[src/rtl/demux4_collect.sv]
// ---------------------------------------------------------------------------
// demux4_collect
//
// Four-slot capture and drain stage that sits behind a 4-way demultiplexer.
// A word presented on ch[sel] while in_valid is high is latched into that
// channel's holding slot. Full slots are drained one at a time, round-robin,
// through a single valid/ready port that tags each word with its channel.
//
// Build option:
//   DEMUX4_COLLECT_OVF_EN  defined     -> a capture into a full, non-draining
//                                         slot is dropped and ovf[k] sets
//                                         (sticky until rst).
//                          not defined -> a capture into a full slot
//                                         overwrites it; ovf is constant 0.
//
// Ports:
//   clk        sole clock, rising edge
//   rst        synchronous, active-high reset
//   in_valid   ch[sel] carries a word to capture this cycle
//   sel        channel steered by the demux this cycle
//   ch0..ch3   demux outputs (only ch[sel] is sampled)
//   out_valid  at least one slot is full
//   out_ready  consumer accepts out_data this cycle
//   out_data   contents of the granted slot (0 when out_valid is low)
//   out_chan   index of the granted slot (0 when out_valid is low)
//   ovf        sticky per-channel overflow flags
// ---------------------------------------------------------------------------
module demux4_collect #(
    parameter int W = 4
) (
    input  logic         clk,
    input  logic         rst,
    input  logic         in_valid,
    input  logic [1:0]   sel,
    input  logic [W-1:0] ch0,
    input  logic [W-1:0] ch1,
    input  logic [W-1:0] ch2,
    input  logic [W-1:0] ch3,
    output logic         out_valid,
    input  logic         out_ready,
    output logic [W-1:0] out_data,
    output logic [1:0]   out_chan,
    output logic [3:0]   ovf
);

    logic [W-1:0] slot_q [4];
    logic [W-1:0] slot_d [4];
    logic [3:0]   full_q, full_d;
    logic [1:0]   ptr_q, ptr_d;
`ifdef DEMUX4_COLLECT_OVF_EN
    logic [3:0]   ovf_q, ovf_d;
`endif

    logic [W-1:0] ch_arr [4];
    logic [1:0]   grant;
    logic         drain;

    assign ch_arr[0] = ch0;
    assign ch_arr[1] = ch1;
    assign ch_arr[2] = ch2;
    assign ch_arr[3] = ch3;

    // Grant: first full slot searching ptr, ptr+1, ptr+2, ptr+3 (2-bit wrap).
    always_comb begin
        logic       found;
        logic [1:0] idx;
        // NOTE: every combinational output gets a default first so no path
        // leaves it unassigned, which would otherwise infer a latch.
        grant = 2'd0;
        found = 1'b0;
        for (int i = 0; i < 4; i++) begin
            idx = ptr_q + 2'(i);
            if (!found && full_q[idx]) begin
                grant = idx;
                found = 1'b1;
            end
        end
    end

    // Outputs depend on registers only; zeroed while nothing is pending.
    assign out_valid = |full_q;
    assign out_chan  = out_valid ? grant : 2'd0;
    assign out_data  = out_valid ? slot_q[grant] : '0;
    assign drain     = out_valid && out_ready;

`ifdef DEMUX4_COLLECT_OVF_EN
    assign ovf = ovf_q;
`else
    assign ovf = 4'b0000;
`endif

    // Next-state: drain first, then capture. A capture on the slot that is
    // draining this edge refills it, so the slot simply stays full.
    always_comb begin
        slot_d = slot_q;
        full_d = full_q;
        ptr_d  = ptr_q;
`ifdef DEMUX4_COLLECT_OVF_EN
        ovf_d  = ovf_q;
`endif

        if (drain) begin
            full_d[grant] = 1'b0;
            ptr_d         = grant + 2'd1;
        end

        if (in_valid) begin
            if (!full_q[sel] || (drain && grant == sel)) begin
                slot_d[sel] = ch_arr[sel];
                full_d[sel] = 1'b1;
            end else begin
`ifdef DEMUX4_COLLECT_OVF_EN
                // Full and not draining: drop the word, flag the channel.
                ovf_d[sel] = 1'b1;
`else
                // Full and not draining: last write wins, slot stays full.
                slot_d[sel] = ch_arr[sel];
`endif
            end
        end
    end

    // NOTE: state registers use non-blocking assignments so every flop
    // samples its _d value from before the edge, independent of order.
    always_ff @(posedge clk) begin
        if (rst) begin
            // NOTE: the slots are reset too, not only the full flags, because
            // their contents are observable and must be 0 after reset.
            for (int i = 0; i < 4; i++) begin
                slot_q[i] <= '0;
            end
            full_q <= 4'b0000;
            ptr_q  <= 2'd0;
`ifdef DEMUX4_COLLECT_OVF_EN
            ovf_q  <= 4'b0000;
`endif
        end else begin
            slot_q <= slot_d;
            full_q <= full_d;
            ptr_q  <= ptr_d;
`ifdef DEMUX4_COLLECT_OVF_EN
            ovf_q  <= ovf_d;
`endif
        end
    end

endmodule

[config.mk]
export PLATFORM = ihp-sg13g2
export DESIGN_NAME = demux4_collect
export DESIGN_NICKNAME = d
export VERILOG_FILES = /design/src/rtl/demux4_collect.sv
export SDC_FILE = /design/constraint.sdc
export NUM_CORES = 1
export LEC_CHECK = 0
export BUFFER_PORTS_ARGS = -buffer_cell sg13g2_buf_4
export CORE_MARGIN = 22
export CORE_UTILIZATION = 48
export CTS_BUF_LIST = sg13g2_buf_8 sg13g2_buf_16
export CTS_CLUSTER_DIAMETER = 50
export CTS_CLUSTER_SIZE = 5
export DETAILED_ROUTE_END_ITERATION = 7
export PLACE_DENSITY = 0.82
export SETUP_SLACK_MARGIN = 0.02
export SLEW_MARGIN = 20
export SYNTH_ARGS = -nofsm -noshare
export SYNTH_HDL_FRONTEND = slang
export SYNTH_SLANG_ARGS = --single-unit
[constraint.sdc]
create_clock -name clk -period 1.4 [get_ports clk]
set_clock_uncertainty 0.1 [all_clocks]
set_input_delay 0.42 -clock clk [delete_from_list [all_inputs] [get_ports clk]]
set_output_delay 0.42 -clock clk [all_outputs]
set_load 0.05 [all_outputs]
==> impl_metrics.py, run 1 <==
metrics = {
    "floorplan": {
        "die-area_sq_um": 12200,
        "io_pins": 33,
        "start_util_pct": 49.7,
        "num_rows": 17,
        "tapCellCount": 0,
        "dieHeight_microns": 110,
        "dieWidth_microns": 110,
        "coreArea_sq_um": 4260,
    },
    "routing": {
        "wl_per_cell_microns": 23.3,
        "top_layer": "Metal5",
        "avgViaCountPerCell": 5.41,
        "drt.antenna.violating_nets": 0,
        "drtIter0Drc": 83,
        "totalWireLength_microns": 5060,
        "drc": 0,
        "wl_metal3_microns": 2070,
        "first_pass_iters": 4,
        "vias": 1173,
        "wl_metal2_microns": 2690,
        "wl_metal4_microns": 292,
    },
    "critical_path": {
        "worstPathArrival_ns": 1.22,
        "criticalPathCategory": "flip-flop to output pin",
        "required_ns": 0.88,
        "worst-r2r-setup-slack_ns": 0.07,
        "worst-path-max-fanout": 5,
        "r2r-end": "ptr_q[0]",
        "reg2reg_from": "full_q[1]",
        "reg2regPathDepth": 11,
        "setup.worst_path.end_class": "output pin",
        "start_kind": "flip-flop",
    },
    "sta": {
        "drv_fanout": 0,
        "slew_violations": 0,
        "whs_ns": 0.201,
        "setup_viol": 7,
        "worst_pin_slew_ns": 0.248,
        "timing_hold_violations_final": 0,
        "finalCritPeriodShare_pct": 124,
        "slew_headroom_pct": 90.1,
        "setup_slack_ns": -0.338,
        "period_minus_slack_ns": 1.74,
        "rsz0062_at_grt": "yes",
        "fmaxAchievable_mhz": 575,
    },
    "power": {
        "power_frac_seq_pct": 55.3,
        "p_leak_nw": 94.0,
        "comb_power_share_pct": 18.2,
        "power.density_nw_per_um2": 507,
        "p_sw_share_pct": 19.2,
        "power.internal_mw": 1.31,
        "irDropWorstVdd_mv": 6.24,
        "switchingPower_uw": 312,
        "clock_power_share_pct": 26.4,
    },
    "cts": {
        "numCtsBuffers": 5,
        "clock_latency_ns": 0.14,
        "cts_root_buf": "buf_8",
        "clock-sinks": 22,
        "htreeDepth": 2,
        "cts_buffer_depth": 2,
        "cts_tree": "done",
        "clkTransAtPathRegs_ns": 0.03,
    },
    "logic_synthesis": {
        "yosysSeqAreaShare_pct": 50.9,
        "avgSynthCellArea_sq_um": 16.3,
        "yosysUniqueCellTypes": 26,
        "synth_cells": 130,
        "yosysWarnings": 1,
        "netlist_area_sq_um": 2120,
        "ys_ff_latch": 22,
        "synth_top_flop_cell": "dfrbpq_1",
    },
    "hold_path": {
        "whs_path_depth": 2,
        "holdPathEnd": "slot_q[5]",
        "hp-class": "flip-flop to flip-flop",
        "hp-start": "slot_q[5]",
    },
    "final_layout": {
        "diodes": 0,
        "layout_commonest_cell": "nand2_1",
        "final_cells": 217,
        "drive_above_1_share_pct": 24.9,
        "fin_nets": 239,
        "mostFrequentLayoutCells": "nand2_1, buf_1, tiehi, buf_4, a21oi_1",
        "nFillCells": 175,
        "syn2layout_area_growth_pct": 51.4,
    },
    "job": {
        "drv_cap": 0,
    },
    "place": {
        "preCtsSetupSlack_ns": -0.198,
        "placed_cells": 194,
        "gp_congestion": 0.513,
        "dp_hpwl_microns": 3890,
        "port_buffers": 28,
    },
    "global_route": {
        "grt_max_degree": 9,
        "grt_overflow_total": 0,
        "grt_util_all_layers_pct": 5.87,
        "first_global_vias": 1173,
        "antenna_found_initial": 0,
        "grt_pass1_wl_microns": 7750,
    },
    "outcome": {
        "status": "complete, but fails checks",
        "violations": "setup timing",
    },
}
==> per-stage QoR <==
stage	area (sq um)	power (mW)	util [%]	setup TNS [ns]
after CTS	3120	1.60	73.2	-1.44
after detailed placement	2820	1.14	66.3	-0.765
after global placement	2820	1.13	66.3	-0.483
after floorplan	2310	1.04	-	-0.443
final	3210	1.62	75.3	-1.66
after global routing	3210	1.67	75.3	-2.33
==> state kept, by name (all words and copies together), names as in the netlist <==
signal,flops
slot_q,16
full_q,4
ptr_q,2
==> cell families after synthesis <==
group                     Yosys count  synth area share, %
muxes                               5                 8.05
and+or+nand+nor                    59                 22.9
xor gates and xnor gates            1                0.686
buffers and inverters              12                 3.86
AOI/OAI and AO/OA                  29                 12.9
DFF                                22                 50.9
other                               2                0.686
==> cells in the mapped netlist, types with 2 or more instances <==
cell type / instances / area, sq um
nand2_1: 35 / 254
dfrbpq_1: 22 / 1080
a21oi_1: 19 / 172
nor2b_1: 7 / 63.5
o21ai_1: 7 / 63.5
buf_1: 6 / 43.5
and2_1: 5 / 45.4
inv_1: 5 / 27.2
mux4_1: 4 / 152
nand3_1: 2 / 18.1
nand4_1: 2 / 21.8
nor2_1: 2 / 14.5
==> power groups by stage <==
| stage | clock (mW) | combinational [mW] | sequential (mW) |
|---|---|---|---|
| after CTS | 0.431 | 0.270 | 0.898 |
| final | 0.429 | 0.296 | 0.899 |
| after global routing | 0.456 | 0.315 | 0.901 |
| after detailed placement | 0 | 0.233 | 0.905 |
| after global placement | 0 | 0.228 | 0.903 |
| after floorplan | 0 | 0.145 | 0.900 |
==> repair_timing <==
| item | in CTS | in global routing |
|---|---|---|
| setup buffers | 7 | 10 |
| hold buffers | 0 | 0 |
| gates resized for setup | 14 | 6 |
| endpoints found under the hold margin | 0 | 0 |
| pin swaps | 4 | 6 |
| endpoints found under the setup margin | 7 | 8 |
==> routing by layer <==
metal / global-route usage, % / vias to the layer above
Metal1: - / 609
Metal2: 14.6 / 524
Metal3: 8.91 / 38
Metal4: 0.834 / 2
Metal5: 0 / -
==> cell type report <==
class / count / area (sq um) / area share (%)
Clock buffer: 5 / 118 / 3.68
Clock inverter: 2 / 10.9 / 0.340
Inverter: 6 / 52.6 / 1.64
Multi-Input combinational cell: 94 / 969 / 30.2
Sequential cell: 22 / 1090 / 33.8
Tie cell: 26 / 189 / 5.89
Timing Repair Buffer: 62 / 782 / 24.4
==> worst max-delay path, stage by stage (launching register included) <==
cell      delay (ns)
dfrbpq_2        0.20
buf_1           0.07
mux2_1          0.13
a22oi_1         0.14
nand2_2         0.11
buf_8           0.11
mux4_1          0.12
and2_2          0.11
buf_8           0.09
==> how the worst max path moves through the flow <==
stage | startpoint | to | slack (ns) | cells after the start
CTS | ptr_q[1] | out_data[1] | -0.31 | 7
floorplan | full_q[2] | out_data[0] | -0.11 | 6
global placement | ptr_q[1] | out_data[2] | -0.12 | 7
global route | full_q[0] | out_data[1] | -0.45 | 8
finish | full_q[0] | out_data[2] | -0.34 | 8
detailed placement | full_q[0] | out_data[1] | -0.20 | 7
No activity file was read; power rests on OpenSTA's default activity.
==> run 2: changes to the inputs <==
--- a/config.mk
+++ b/config.mk
@@ -14,3 +14,3 @@
 export DETAILED_ROUTE_END_ITERATION = 7
-export PLACE_DENSITY = 0.82
+export PLACE_DENSITY = 0.79
 export SETUP_SLACK_MARGIN = 0.02
==> constraint.sdc (replaced) <==
create_clock -name clk -period 1.75 [get_ports clk]
set_clock_uncertainty 0.1 [all_clocks]
set_input_delay 0.35 -clock clk [delete_from_list [all_inputs] [get_ports clk]]
set_output_delay 0.35 -clock clk [all_outputs]
set_load 0.05 [all_outputs]
==> run 2 against run 1 <==
Compared with the run above:
- the flow now finishes without violations
- first-iteration DRC count down 8.4%
- clock power decreased by 20%
- combinational power down 40%
- largest cell class unchanged
- largest power group unchanged
==> impl_metrics.py, run 2 (synthesis gave the netlist of run 1 again) <==
metrics = {
    "critical_path": {
        "start_kind": "flip-flop",
        "worst-r2r-setup-slack_ns": 0.56,
        "criticalPathCategory": "flip-flop to output pin",
        "setup.worst_path.end_class": "output pin",
        "reg2reg_from": "full_q[2]",
        "worst-path-max-fanout": 7,
        "required_ns": 1.30,
        "reg2regPathDepth": 7,
        "r2r-end": "full_q[0]",
        "worstPathArrival_ns": 1.21,
    },
    "final_layout": {
        "top_register": "slot_q",
        "largest_register_ffs": 16,
        "syn2layout_area_growth_pct": 35.1,
        "diodes": 0,
        "nFillCells": 210,
        "final_cells": 192,
        "layout_commonest_cell": "nand2_1",
        "mostFrequentLayoutCells": "nand2_1, buf_4, tiehi",
        "utilization_pct": 67.2,
        "fin_nets": 214,
        "drive_above_1_share_pct": 21.9,
        "final-seq-area_sq_um": 1090,
        "reg_top3": "slot_q: 16 flops, full_q: 4 flops, ptr_q: 2 flops",
        "multiInputGateArea_sq_um": 947,
    },
    "sta": {
        "whs_ns": 0.202,
        "tns_ns": 0,
        "period_minus_slack_ns": 1.66,
        "slew_violations": 0,
        "fmaxAchievable_mhz": 603,
        "finalCritPeriodShare_pct": 94.7,
        "setup_viol": 0,
        "setup_slack_ns": 0.0921,
        "slew_headroom_pct": 89.9,
        "timing_hold_violations_final": 0,
        "worst_pin_slew_ns": 0.253,
        "drv_fanout": 0,
        "rsz0062_at_grt": "no",
    },
    "global_route": {
        "grt_util_all_layers_pct": 5.59,
        "first_global_vias": 1148,
        "grt_pass1_wl_microns": 7310,
        "antenna_found_initial": 0,
        "grt_overflow_total": 0,
        "grt_max_degree": 9,
    },
    "place": {
        "port_buffers": 28,
        "dp_hpwl_microns": 3680,
        "gp_congestion": 0.517,
        "placed_cells": 178,
        "preCtsSetupSlack_ns": 0.146,
    },
    "cts": {
        "clock_latency_ns": 0.14,
        "cts_tree": "done",
        "clock-sinks": 22,
        "numCtsBuffers": 5,
        "cts_buffer_depth": 2,
        "hold_buffers": 0,
        "clkTransAtPathRegs_ns": 0.03,
        "htreeDepth": 2,
        "cts_root_buf": "buf_8",
    },
    "hold_path": {
        "hp-start": "slot_q[10]",
        "hp-class": "flip-flop to flip-flop",
        "holdPathEnd": "slot_q[10]",
        "whs_path_depth": 2,
    },
    "power": {
        "power.density_nw_per_um2": 433,
        "irDropWorstVdd_mv": 3.41,
        "p_leak_nw": 105,
    },
    "routing": {
        "drt.antenna.violating_nets": 0,
        "vias": 1037,
        "totalWireLength_microns": 4530,
        "wl_per_cell_microns": 23.6,
        "avgViaCountPerCell": 5.40,
        "drc": 0,
        "first_pass_iters": 4,
        "drtIter0Drc": 76,
    },
    "floorplan": {
        "io_pins": 33,
        "tapCellCount": 0,
        "dieWidth_microns": 110,
        "coreArea_sq_um": 4260,
        "num_rows": 17,
        "dieHeight_microns": 110,
        "die-area_sq_um": 12200,
        "start_util_pct": 49.7,
    },
    "outcome": {
        "status": "finished, final reports clean",
    },
    "job": {
        "drv_cap": 0,
    },
}
-- run 2: area by class of cell --
class                      count  share of cell area, %
tie                           26                   6.59
timing repair buffer          37                   16.6
sequential                    22                   37.9
multi-input combinational     94                   33.1
clock buffer                   5                   4.12
inverter                       6                   1.33
clock inverter                 2                  0.380
-- run 2: worst max-delay path: stages (launching register included) --
cell and delay (ns):
dfrbpq_2 0.21, nor2b_2 0.12, a221oi_1 0.07, nand2b_2 0.15, inv_4 0.08, mux4_1 0.24, and2_1 0.08, buf_4 0.10
-- run 2: how the worst max path moves through the flow --
stage,start,depth (start not counted),endpoint
final,full_q[2],7,out_data[1]
after global routing,ptr_q[1],7,out_data[2]
after CTS,full_q[2],7,out_data[0]
after detailed placement,full_q[2],7,out_data[0]
after global placement,full_q[2],7,out_data[0]
after floorplan,full_q[2],6,out_data[0]
-- run 2: repair_timing --
item / in CTS / in global routing
setup endpoints to repair: 4 / 4
setup buffers: 6 / 1
pin swaps: 1 / 2
gates resized for setup: 0 / 6
-- run 2: metrics by stage --
step / cell area [sq um] / total power, mW
global route: 2860 / 1.28
floorplan: 2290 / 0.832
global placement: 2670 / 0.885
detailed placement: 2670 / 0.890
CTS: 2840 / 1.24
finish: 2860 / 1.24
-- run 2: report_power, final --
group / switching (mW) / internal [mW]
Combinational: 0.0917 / 0.0859
Clock: 0.129 / 0.214
Sequential: 0.0103 / 0.709
Total: 0.231 / 1.01
-- run 2: layer usage --
layer / GRT usage, % / wire (microns) / part of all wire (%)
Metal5: 0 / 0 / 0
Metal4: 0.357 / 206 / 4.5
Metal3: 8.41 / 1940 / 43
Metal2: 14.5 / 2390 / 53
==> run 3: changes to the inputs <==
Settings changed: CELL_PAD_IN_SITES_DETAIL_PLACEMENT from default to 1, CELL_PAD_IN_SITES_GLOBAL_PLACEMENT from default to 2, CORE_UTILIZATION 48 to 34, PLACE_DENSITY 0.79 to 0.86.
==> run 3 against run 2 <==
Compared with the run above:
- critical path depth stayed put
- sequential share of layout area is 0.44 points lower
- final cell count is 1.6% higher
- core utilization is 19 points lower
- non-clock buffer count is 3 higher
- maximum frequency is 1.6% lower
- final area is 0.82% higher
- combinational power is 4% higher
- register-to-register slack worse by 0.08 ns
- sequential power hardly changed
- routed wire length is 9.8% higher
- critical endpoint is now out_data[2]
==> impl_metrics.py, run 3 (synthesis gave the netlist of run 1 again) <==
metrics = {
    "outcome": {
        "status": "finished, final reports clean",
    },
    "critical_path": {
        "worst_path_largest_cell_delay_ns": 0.21,
        "start_kind": "flip-flop",
        "required_ns": 1.30,
        "crit_buf_inv": 2,
        "path_cells": "mux2_1 -> a22oi_1 -> nand2_2 -> buf_1 -> mux4_1 -> and2_1 -> buf_4",
        "setup.worst_path.end_class": "output pin",
        "worst-path-max-fanout": 4,
        "cpLargestDelayFamily": "multiplexers",
        "worstPathArrival_ns": 1.24,
        "worst-r2r-setup-slack_ns": 0.48,
        "criticalPathCategory": "flip-flop to output pin",
        "cpMaxStageDelayCell": "dfrbpq_1",
    },
    "routing": {
        "first_pass_iters": 4,
        "avgViaCountPerCell": 5.39,
        "wl_per_cell_microns": 25.5,
        "wl_metal4_microns": 94,
        "vias": 1051,
        "wl_metal2_microns": 2630,
        "drc": 0,
        "wl_metal3_microns": 2250,
        "drt.antenna.violating_nets": 0,
        "totalWireLength_microns": 4980,
        "drtIter0Drc": 29,
    },
    "global_route": {
        "antenna_found_initial": 0,
        "grt_util_all_layers_pct": 4.68,
        "grt_overflow_total": 0,
        "first_global_vias": 1179,
        "grt_pass1_wl_microns": 7670,
        "grt_max_degree": 9,
    },
    "cts": {
        "clkTransAtPathRegs_ns": 0.03,
        "cts_buffer_depth": 2,
        "htreeDepth": 2,
        "cts_root_buf": "buf_8",
        "hold_buffers": 0,
        "clock_latency_ns": 0.14,
        "cts_tree": "done",
        "numCtsBuffers": 5,
        "clock-sinks": 22,
    },
    "final_layout": {
        "nFillCells": 435,
        "top_register": "slot_q",
        "reg_top3": "slot_q: 16 flops, full_q: 4 flops, ptr_q: 2 flops",
        "syn2layout_area_growth_pct": 36.2,
        "fin_nets": 217,
        "layout_commonest_cell": "nand2_1",
        "largest_register_ffs": 16,
        "diodes": 0,
        "mostFrequentLayoutCells": "nand2_1, buf_4, tiehi",
        "drive_above_1_share_pct": 20.5,
    },
    "power": {
        "p_sw_share_pct": 19.3,
        "comb_power_share_pct": 14.8,
        "irDropWorstVdd_mv": 4.64,
        "power_frac_seq_pct": 57.3,
        "switchingPower_uw": 242,
        "finalPower_mw": 1.25,
        "clock_power_share_pct": 28.0,
        "power.density_nw_per_um2": 434,
        "p_leak_nw": 185,
        "power.internal_mw": 1.01,
    },
    "floorplan": {
        "dieWidth_microns": 123,
        "dieHeight_microns": 123,
        "io_pins": 33,
        "start_util_pct": 35.6,
        "coreArea_sq_um": 5950,
        "die-area_sq_um": 15100,
        "num_rows": 20,
        "tapCellCount": 0,
    },
    "sta": {
        "slew_violations": 0,
        "period_minus_slack_ns": 1.69,
        "rsz0062_at_grt": "no",
        "setup_viol": 0,
        "timing_hold_violations_final": 0,
        "drv_fanout": 0,
        "worst_pin_slew_ns": 0.283,
        "fmaxAchievable_mhz": 593,
        "finalCritPeriodShare_pct": 96.3,
        "slew_headroom_pct": 88.7,
        "tns_ns": 0,
    },
    "hold_path": {
        "hp-class": "flip-flop to flip-flop",
    },
    "job": {
        "drv_cap": 0,
    },
    "place": {
        "dp_hpwl_microns": 3910,
        "gp_congestion": 0.507,
        "port_buffers": 28,
    },
}
-- run 3: power by group through the flow --
stage               Sequential, mW  Clock [mW]  Combinational, mW
global route                 0.719       0.383              0.199
global placement             0.722           0              0.167
CTS                          0.717       0.359              0.177
detailed placement           0.723           0              0.169
floorplan                    0.719           0              0.113
finish                       0.718       0.350              0.185
-- run 3: stage by stage --
stage          cell area (sq um)  hold WS [ns]  setup slack (ns)  util, %  instances
2_1_floorplan               2290         0.177             0.205        -        154
3_3_place_gp                2670         0.191             0.172     44.8        178
3_5_place_dp                2670         0.193             0.124     44.8        178
4_1_cts                     2840         0.201            0.0259     47.8        190
5_1_grt                     2880         0.211           0.00901     48.5        195
6_report                    2880         0.201            0.0644     48.5        195
-- run 3: worst paths after layout --
path         startpoint     endpoint  cells after the start
max            ptr_q[1]  out_data[2]                      7
min           slot_q[0]    slot_q[0]                      2
max reg2reg    ptr_q[1]    full_q[1]                      6
min reg2reg   slot_q[0]    slot_q[0]                      2
-- run 3: layout make-up --
type | instances | area (sq um) | share of cell area [%]
Sequential cell | 22 | 1080 | 37.5
Multi-Input combinational cell | 94 | 947 | 32.8
Timing Repair Buffer | 40 | 501 | 17.4
Tie cell | 26 | 189 | 6.54
Clock buffer | 5 | 118 | 4.09
Inverter | 6 | 38.1 | 1.32
Clock inverter | 2 | 10.9 | 0.377
-- run 3: tightest hold or removal path, stage by stage, from the launching register on --
cell and delay [ns]:
dfrbpq_1 0.18, nand2_1 0.04, a21oi_1 0.05
-- run 3: repair_timing --
action,in CTS,in global routing
setup buffers,5,5
gates resized for setup,1,2
pin swaps,1,2
endpoints found under the setup margin,4,4
gates cloned,0,0
hold endpoints to repair,0,0
-- run 3: metal layers --
metal   vias up  global-route usage, %  share of wire (%)
Metal5        -                      0                  0
Metal4        0                  0.308                1.9
Metal3       16                   7.72                 45
Metal2      472                   11.1                 53
Metal1      563                      -                  -
